==> config.mk <==
export PLATFORM = ihp-sg13g2
export DESIGN_NAME = sdr_apb_master
export DESIGN_NICKNAME = d
export VERILOG_FILES = /design/src/rtl/sdr_parameters.sv /design/src/rtl/sdr_apb_master.sv
export SDC_FILE = /design/constraint.sdc
export NUM_CORES = 1
export LEC_CHECK = 0
export BUFFER_PORTS_ARGS = -buffer_cell sg13g2_buf_2
export CORE_ASPECT_RATIO = 1.5
export CORE_UTILIZATION = 49
export CTS_CLUSTER_DIAMETER = 80
export CTS_CLUSTER_SIZE = 7
export DETAILED_ROUTE_END_ITERATION = 6
export PLACE_DENSITY = 0.79
export SETUP_SLACK_MARGIN = 0.2
export SLEW_MARGIN = 20
export SYNTH_ARGS = -nofsm -noshare
export SYNTH_HDL_FRONTEND = slang
export SYNTH_SLANG_ARGS = --single-unit
==> constraint.sdc <==
create_clock -name pclk -period 1.9 [get_ports pclk]
set_input_delay 0.285 -clock pclk [delete_from_list [all_inputs] [get_ports pclk]]
set_output_delay 0.285 -clock pclk [all_outputs]
set_load 0.005 [all_outputs]
==> src/rtl/sdr_parameters.sv <==
// Shared definitions for the simple APB master.
//   apb_mst_state_t      : IDLE / SETUP / ACCESS phases of one APB transfer
//   APB_TIMEOUT_DEFAULT  : default number of ACCESS cycles before a transfer aborts
//   getApbMstStateName   : readable state name for debug display
package sdr_parameters;

    typedef enum logic [1:0] {
        IDLE,
        SETUP,
        ACCESS
    } apb_mst_state_t;

    localparam int APB_TIMEOUT_DEFAULT = 64;

    function automatic string getApbMstStateName(input apb_mst_state_t s);
        case (s)
            IDLE:    return "IDLE";
            SETUP:   return "SETUP";
            ACCESS:  return "ACCESS";
            default: return "UNKNOWN";
        endcase
    endfunction

endpackage

==> src/rtl/sdr_apb_master.sv <==
// Single-command APB master with timeout and completion statistics.
// Ports:
//   pclk, preset            clock and synchronous active-high reset
//   req_valid/req_ready     user command handshake
//   req_write/addr/wdata    user command contents
//   rsp_valid               one-cycle completion pulse (no backpressure)
//   rsp_write/rdata/err     completion details, held until the next completion
//   busy                    a transfer is in progress
//   txn_count / err_count   completed transfers (wrapping) / timeouts (saturating)
//   pselect..pwdata         APB request side
//   prdata, pready          APB completion side
module sdr_apb_master
    import sdr_parameters::*;
#(
    parameter int TIMEOUT_CYCLES = APB_TIMEOUT_DEFAULT,
    parameter int ADDR_W         = 16,
    parameter int DATA_W         = 16
) (
    input  logic              pclk,
    input  logic              preset,
    input  logic              req_valid,
    output logic              req_ready,
    input  logic              req_write,
    input  logic [ADDR_W-1:0] req_addr,
    input  logic [DATA_W-1:0] req_wdata,
    output logic              rsp_valid,
    output logic              rsp_write,
    output logic [DATA_W-1:0] rsp_rdata,
    output logic              rsp_err,
    output logic              busy,
    output logic [15:0]       txn_count,
    output logic [7:0]        err_count,
    output logic              pselect,
    output logic              penable,
    output logic              pwrite,
    output logic [ADDR_W-1:0] paddr,
    output logic [DATA_W-1:0] pwdata,
    input  logic [DATA_W-1:0] prdata,
    input  logic              pready
);

    localparam int               TMO_W    = (TIMEOUT_CYCLES > 1) ? $clog2(TIMEOUT_CYCLES) : 1;
    localparam logic [TMO_W-1:0] TMO_LAST = TMO_W'(TIMEOUT_CYCLES - 1);

    apb_mst_state_t    state;
    apb_mst_state_t    next_state;
    logic [TMO_W-1:0]  tmo_count;
    logic              cmd_write;
    logic [ADDR_W-1:0] cmd_addr;
    logic [DATA_W-1:0] cmd_wdata;
    logic              accept;
    logic              done_ok;
    logic              done_tmo;

    always_ff @(posedge pclk) begin
        if (preset) begin
            state <= IDLE;
        end else begin
            state <= next_state;
        end
    end

    // Next state and handshake decode. req_ready is forced low while reset
    // is applied so no command appears accepted during reset.
    always_comb begin
        next_state = state;
        accept     = 1'b0;
        done_ok    = 1'b0;
        done_tmo   = 1'b0;
        req_ready  = 1'b0;
        pselect    = 1'b0;
        penable    = 1'b0;
        case (state)
            IDLE: begin
                req_ready = !preset;
                if (req_valid) begin
                    accept     = 1'b1;
                    next_state = SETUP;
                end
            end
            SETUP: begin
                pselect    = 1'b1;
                next_state = ACCESS;
            end
            ACCESS: begin
                pselect   = 1'b1;
                penable   = 1'b1;
                req_ready = pready && !preset;
                // pready takes priority over an expiring timeout
                if (pready) begin
                    done_ok = 1'b1;
                    if (req_valid) begin
                        accept     = 1'b1;
                        next_state = SETUP;
                    end else begin
                        next_state = IDLE;
                    end
                end else if (tmo_count == TMO_LAST) begin
                    done_tmo   = 1'b1;
                    next_state = IDLE;
                end
            end
            default: next_state = IDLE;
        endcase
    end

    // APB request fields read as zero whenever no transfer is in flight.
    assign busy   = (state != IDLE);
    assign pwrite = busy ? cmd_write : 1'b0;
    assign paddr  = busy ? cmd_addr  : '0;
    assign pwdata = busy ? cmd_wdata : '0;

    // Command latch, timeout counter, response registers and statistics.
    always_ff @(posedge pclk) begin
        if (preset) begin
            cmd_write <= 1'b0;
            cmd_addr  <= '0;
            cmd_wdata <= '0;
            tmo_count <= '0;
            rsp_valid <= 1'b0;
            rsp_write <= 1'b0;
            rsp_rdata <= '0;
            rsp_err   <= 1'b0;
            txn_count <= '0;
            err_count <= '0;
        end else begin
            rsp_valid <= 1'b0;
            if (accept) begin
                cmd_write <= req_write;
                cmd_addr  <= req_addr;
                cmd_wdata <= req_wdata;
            end
            if (state == SETUP) begin
                tmo_count <= '0;
            end else if (state == ACCESS && !pready && !done_tmo) begin
                tmo_count <= tmo_count + 1'b1;
            end
            if (done_ok || done_tmo) begin
                rsp_valid <= 1'b1;
                rsp_write <= cmd_write;
                rsp_err   <= done_tmo;
                rsp_rdata <= (done_ok && !cmd_write) ? prdata : '0;
                txn_count <= txn_count + 16'd1;
                if (done_tmo && err_count != 8'hFF) begin
                    err_count <= err_count + 8'd1;
                end
            end
        end
    end

endmodule

After elaboration in Yosys (flattened, before gate mapping). Index checks and enable logic that the tools add are counted.

Bits in registers: 84.

$add $sub $neg: 3. Eq/ne operators: 6. Mux-type cells: 21. Reduce and logical (&&, ||, !) cells: 16.

Operator list (count): $mux 16 (3); $add 16x1->16 const B (1); $mux 1 (12); $add 8x1->8 const B (1); $ne 8x8->1 const B (1); $add 6x1->6 const B (1); $eq 6x6->1 const B (1); $mux 2 (3); $pmux 2 s3 (1); $logic_and 1x1->1 (5); $logic_not 1->1 (4); $pmux 1 s2 (2); $reduce_and 2->1 (2); $reduce_or 2->1 (2); $ne 3x3->1 const B (1); $eq 2x1->1 const B (1); $eq 2x2->1 const B (1); $logic_not 2->1 (1); $ne 2x2->1 const B (1); $reduce_bool 2->1 (1); $logic_or 1x1->1 (1).

Longest topological paths before layout.
Depth in word-level cells: 6. Mapped depth: 8.

Worst setup path after synthesis. No wires, ideal clock.

Kind: flip-flop to flip-flop. From: reg state[0]. To: reg txn_count[13]. Setup time: 0.122 ns. Arrival: 0.951 ns. Data required time: 1.778 ns. Path slack: 0.827 ns. Cell stages (with the launch flop): 9. Period minus slack after synthesis: 1.073 ns. Path through: dfrbpq_1 > nand2b_1 > buf_4 > inv_4 > nand4_1 > buf_4 > buf_8 > a21oi_2 > mux2_1.

Longest elaborated chain between the ends: 3.

Ends and longest elaborated chain: from (decl) (RTL line sdr_apb_master.sv:45) `apb_mst_state_t state;`; from (signal assigned) (RTL line sdr_apb_master.sv:59) `state <= next_state;`; $eq 2x2->1 (*) (RTL line sdr_apb_master.sv:73) `case (state)`; $mux 1 (RTL line sdr_apb_master.sv:73); $logic_or 1x1->1 (*) (RTL line sdr_apb_master.sv:138) `if (done_ok || done_tmo) begin`; to (signal assigned) (RTL line sdr_apb_master.sv:143) `txn_count <= txn_count + 16'd1;`; to (decl) (RTL line sdr_apb_master.sv:31) `output logic [15:0] txn_count,`.

Every way passes the cells marked *; elsewhere a longest branch is shown, timed or not. A chain may end at the register's enable or synchronous reset.

Final worst setup path.
From: reg state[0]. To: reg rsp_rdata[14].

Longest elaborated chain between the ends: 4.

Ends and longest elaborated chain: $eq 2x2->1 (*) (RTL line sdr_apb_master.sv:73); $mux 1 (RTL line sdr_apb_master.sv:73); $logic_and 1x1->1 (RTL line sdr_apb_master.sv:142) `rsp_rdata <= (done_ok && !cmd_write) ? prdata : '0;`; $mux 16 (RTL line sdr_apb_master.sv:142); to (signal assigned) (RTL line sdr_apb_master.sv:142); to (decl) (RTL line sdr_apb_master.sv:28) `output logic [DATA_W-1:0] rsp_rdata,`.

Marked as above.

==> key figures <==
Critical path
  • CP Class: reg -> reg
  • CP max-delay cell: nand4_1
  • Worst setup SP type: flip-flop
  • WP buf/inv: 3
  • Max stage delay on crit path: 330 ps
  • Cell family with most CP delay: simple AND/OR/NAND/NOR gates
  • Critical Path RT: 2070 ps
  • Worst Setup End Kind: flip-flop
  • Cells along the critical path: nand2b_1 > inv_4 > nand4_1 > buf_2 > buf_1 > nand3_1 > a21oi_1
  • CP max FO: 8
  • Critical Path AT: 1710 ps

Die
  • IO Count: 133
  • Core Box Area: 16100 sq um
  • Initial Util: 0.498
  • Die height: 192 um
  • Row cnt: 41
  • Die width: 139 um
  • Die area: 26700 sq um
  • Tap Cells: 0

Route
  • Antenna viol nets, final: 0
  • First-pass DRT Iterations: 5
  • DR vias: 3940
  • Vias per cell: 5.35
  • DRC Markers: 0
  • Detailed Route Iter0 Violations: 241
  • Wire length on Metal3: 6540 um
  • WL/cell: 22.5 um
  • Max layer used: Metal4
  • Metal4 WL: 639 um
  • WL final: 16600 um
  • DRT Metal2 WL: 9400 um

STA
  • Fmax: 651 MHz
  • RSZ-0062 raised after global routing: false
  • Fin crit share: 0.808
  • Layout Skew: 6.90 ps
  • Final critical-path required period: 1540 ps
  • Slew Limit Fails: 0
  • Hold Violations, Final: 0
  • Worst Tran Pin Value: 360 ps
  • Final TNS setup: 0 ps
  • Max-fanout violation count: 1
  • Relative slew slack: 0.857
  • Setup-failing EPs final: 0

Logic synthesis
  • Post-Syn Area: 8010 sq um
  • Synth unique cells: 29
  • Post-Synthesis Cells: 489
  • Yosys reg bits: 84
  • Ys flop type: dfrbpq_1
  • Syn avg cell area: 16.4 sq um
  • Synth Warn #: 1
  • Sequential share of the synthesized area: 0.514

CTS
  • # hold bufs at CTS: 0
  • H-tree depth: 4
  • Num CTS Buffers: 17
  • PostCTS Resize Cnt: 0
  • CTS tree: built
  • Reg clk slew, reported paths: 30 ps
  • Setup bufs post-CTS: 0
  • Clock latency on the worst-skew pair: 300 ps
  • Clock sinks: 84
  • Root Buffer: buf_8
  • CTS max path bufs: 2

Placement
  • DP HPWL: 13200 um
  • Port Buf Inserts: 132
  • Placed Cells incl. Taps: 707
  • Gp weighted congestion: 0.568

Run status
  • Failing checks: max-fanout violations
  • Outcome: finished, violations left

Global routing
  • Global-route wire length before repair: 26300 um
  • Largest net degree at the start of global routing: 17
  • Gr usage total: 0.0874
  • Vias in the first global route: 3961
  • Initial antenna violation count: 0
  • Total grt overflow: 0

Final layout
  • Fill cells: 852
  • Commonest non-fill, non-tap cell in the layout: buf_2
  • Layout cell share with drive strength beyond 1: 0.230
  • Most frequent cells in the layout: buf_2 (133), dfrbpq_1 (84), tiehi (84)
  • Nets@finish: 779
  • Synthesis-to-layout area growth: 31.8%
  • Ant. Diodes: 0
  • Post-Layout Cell Count: 736

Power
  • Design Power: 4580 uW
  • Lkg Pwr: 0.397 uW
  • Power density over the cells: 434 nW/um^2
  • VDD IR-drop max: 5840 uV

Job
  • Max_cap viols: 0

Min path
  • Type of the worst min-delay path: in -> reg
==> path summary, 6_finish.rpt <==
kind                            startpoint       endpoint  slack [ps]  depth (start not counted)
worst max register to register    state[0]  rsp_rdata[14]         360                          7
worst max-delay path              state[0]  rsp_rdata[14]         360                          7
worst min-delay path             req_valid       state[0]         150                          2
worst min register to register     rsp_err        rsp_err         290                          2
==> layout make-up <==
| type | count | area [sq um] | share of cell area |
|---|---|---|---|
| timing repair buffer | 177 | 1530 | 0.145 |
| clock buffer | 17 | 749 | 0.0710 |
| sequential | 84 | 4120 | 0.390 |
| inverter | 10 | 59.9 | 0.00567 |
| clock inverter | 12 | 65.3 | 0.00619 |
| multi-input combinational | 352 | 3420 | 0.324 |
| tie | 84 | 610 | 0.0578 |
==> kinds of logic (layout without fill, tap and decap cells) <==
logic type,Yosys count,after routing,share of synthesized area
other,1,84,0.000907
muxes,20,20,0.0453
AOI/OAI and AO/OA,83,83,0.103
DFF,84,84,0.514
and+or+nand+nor,249,249,0.279
buffers and inverters,52,216,0.0578
==> cells in the mapped netlist (all sizes together), types with 6 or more instances <==
library cell | n | share of area
dfrbpq | 84 | 0.51
a21oi | 75 | 0.094
nand2 | 59 | 0.053
nor2b | 53 | 0.060
buf | 42 | 0.050
nand2b | 38 | 0.043
nand3 | 27 | 0.031
nor2 | 25 | 0.023
mux2 | 20 | 0.045
nor3 | 14 | 0.017
inv | 10 | 0.0075
nand4 | 10 | 0.014
o21ai | 8 | 0.0091
and4 | 6 | 0.011
==> sequential cells by signal, summed over array words and instances, names as in the netlist <==
signal and count:
txn_count 16, cmd_addr 16, rsp_rdata 16, cmd_wdata 16
rsp_err 1, err_count 8, tmo_count 6, rsp_write 1
cmd_write 1, state 2, rsp_valid 1
==> per-layer routing <==
layer	vias to the layer above	GRT usage
Metal5	-	0
Metal3	107	0.121
Metal2	1720	0.245
Metal1	2113	-
Metal4	0	0
==> per-stage QoR <==
stage	setup WS [ps]	instance area, sq um	util	hold WS, ps
floorplan	827	8610	-	272
global placement	466	9740	0.606	285
detailed placement	359	9740	0.606	291
CTS	358	10600	0.657	137
global route	246	10600	0.657	134
finish	364	10600	0.657	154
==> report_power, final <==
group          switching (uW)  internal [uW]
logic                     130            116
clock network             574           1280
registers                19.4           2460
total                     724           3850
No activity file was read; power rests on OpenSTA's default activity.
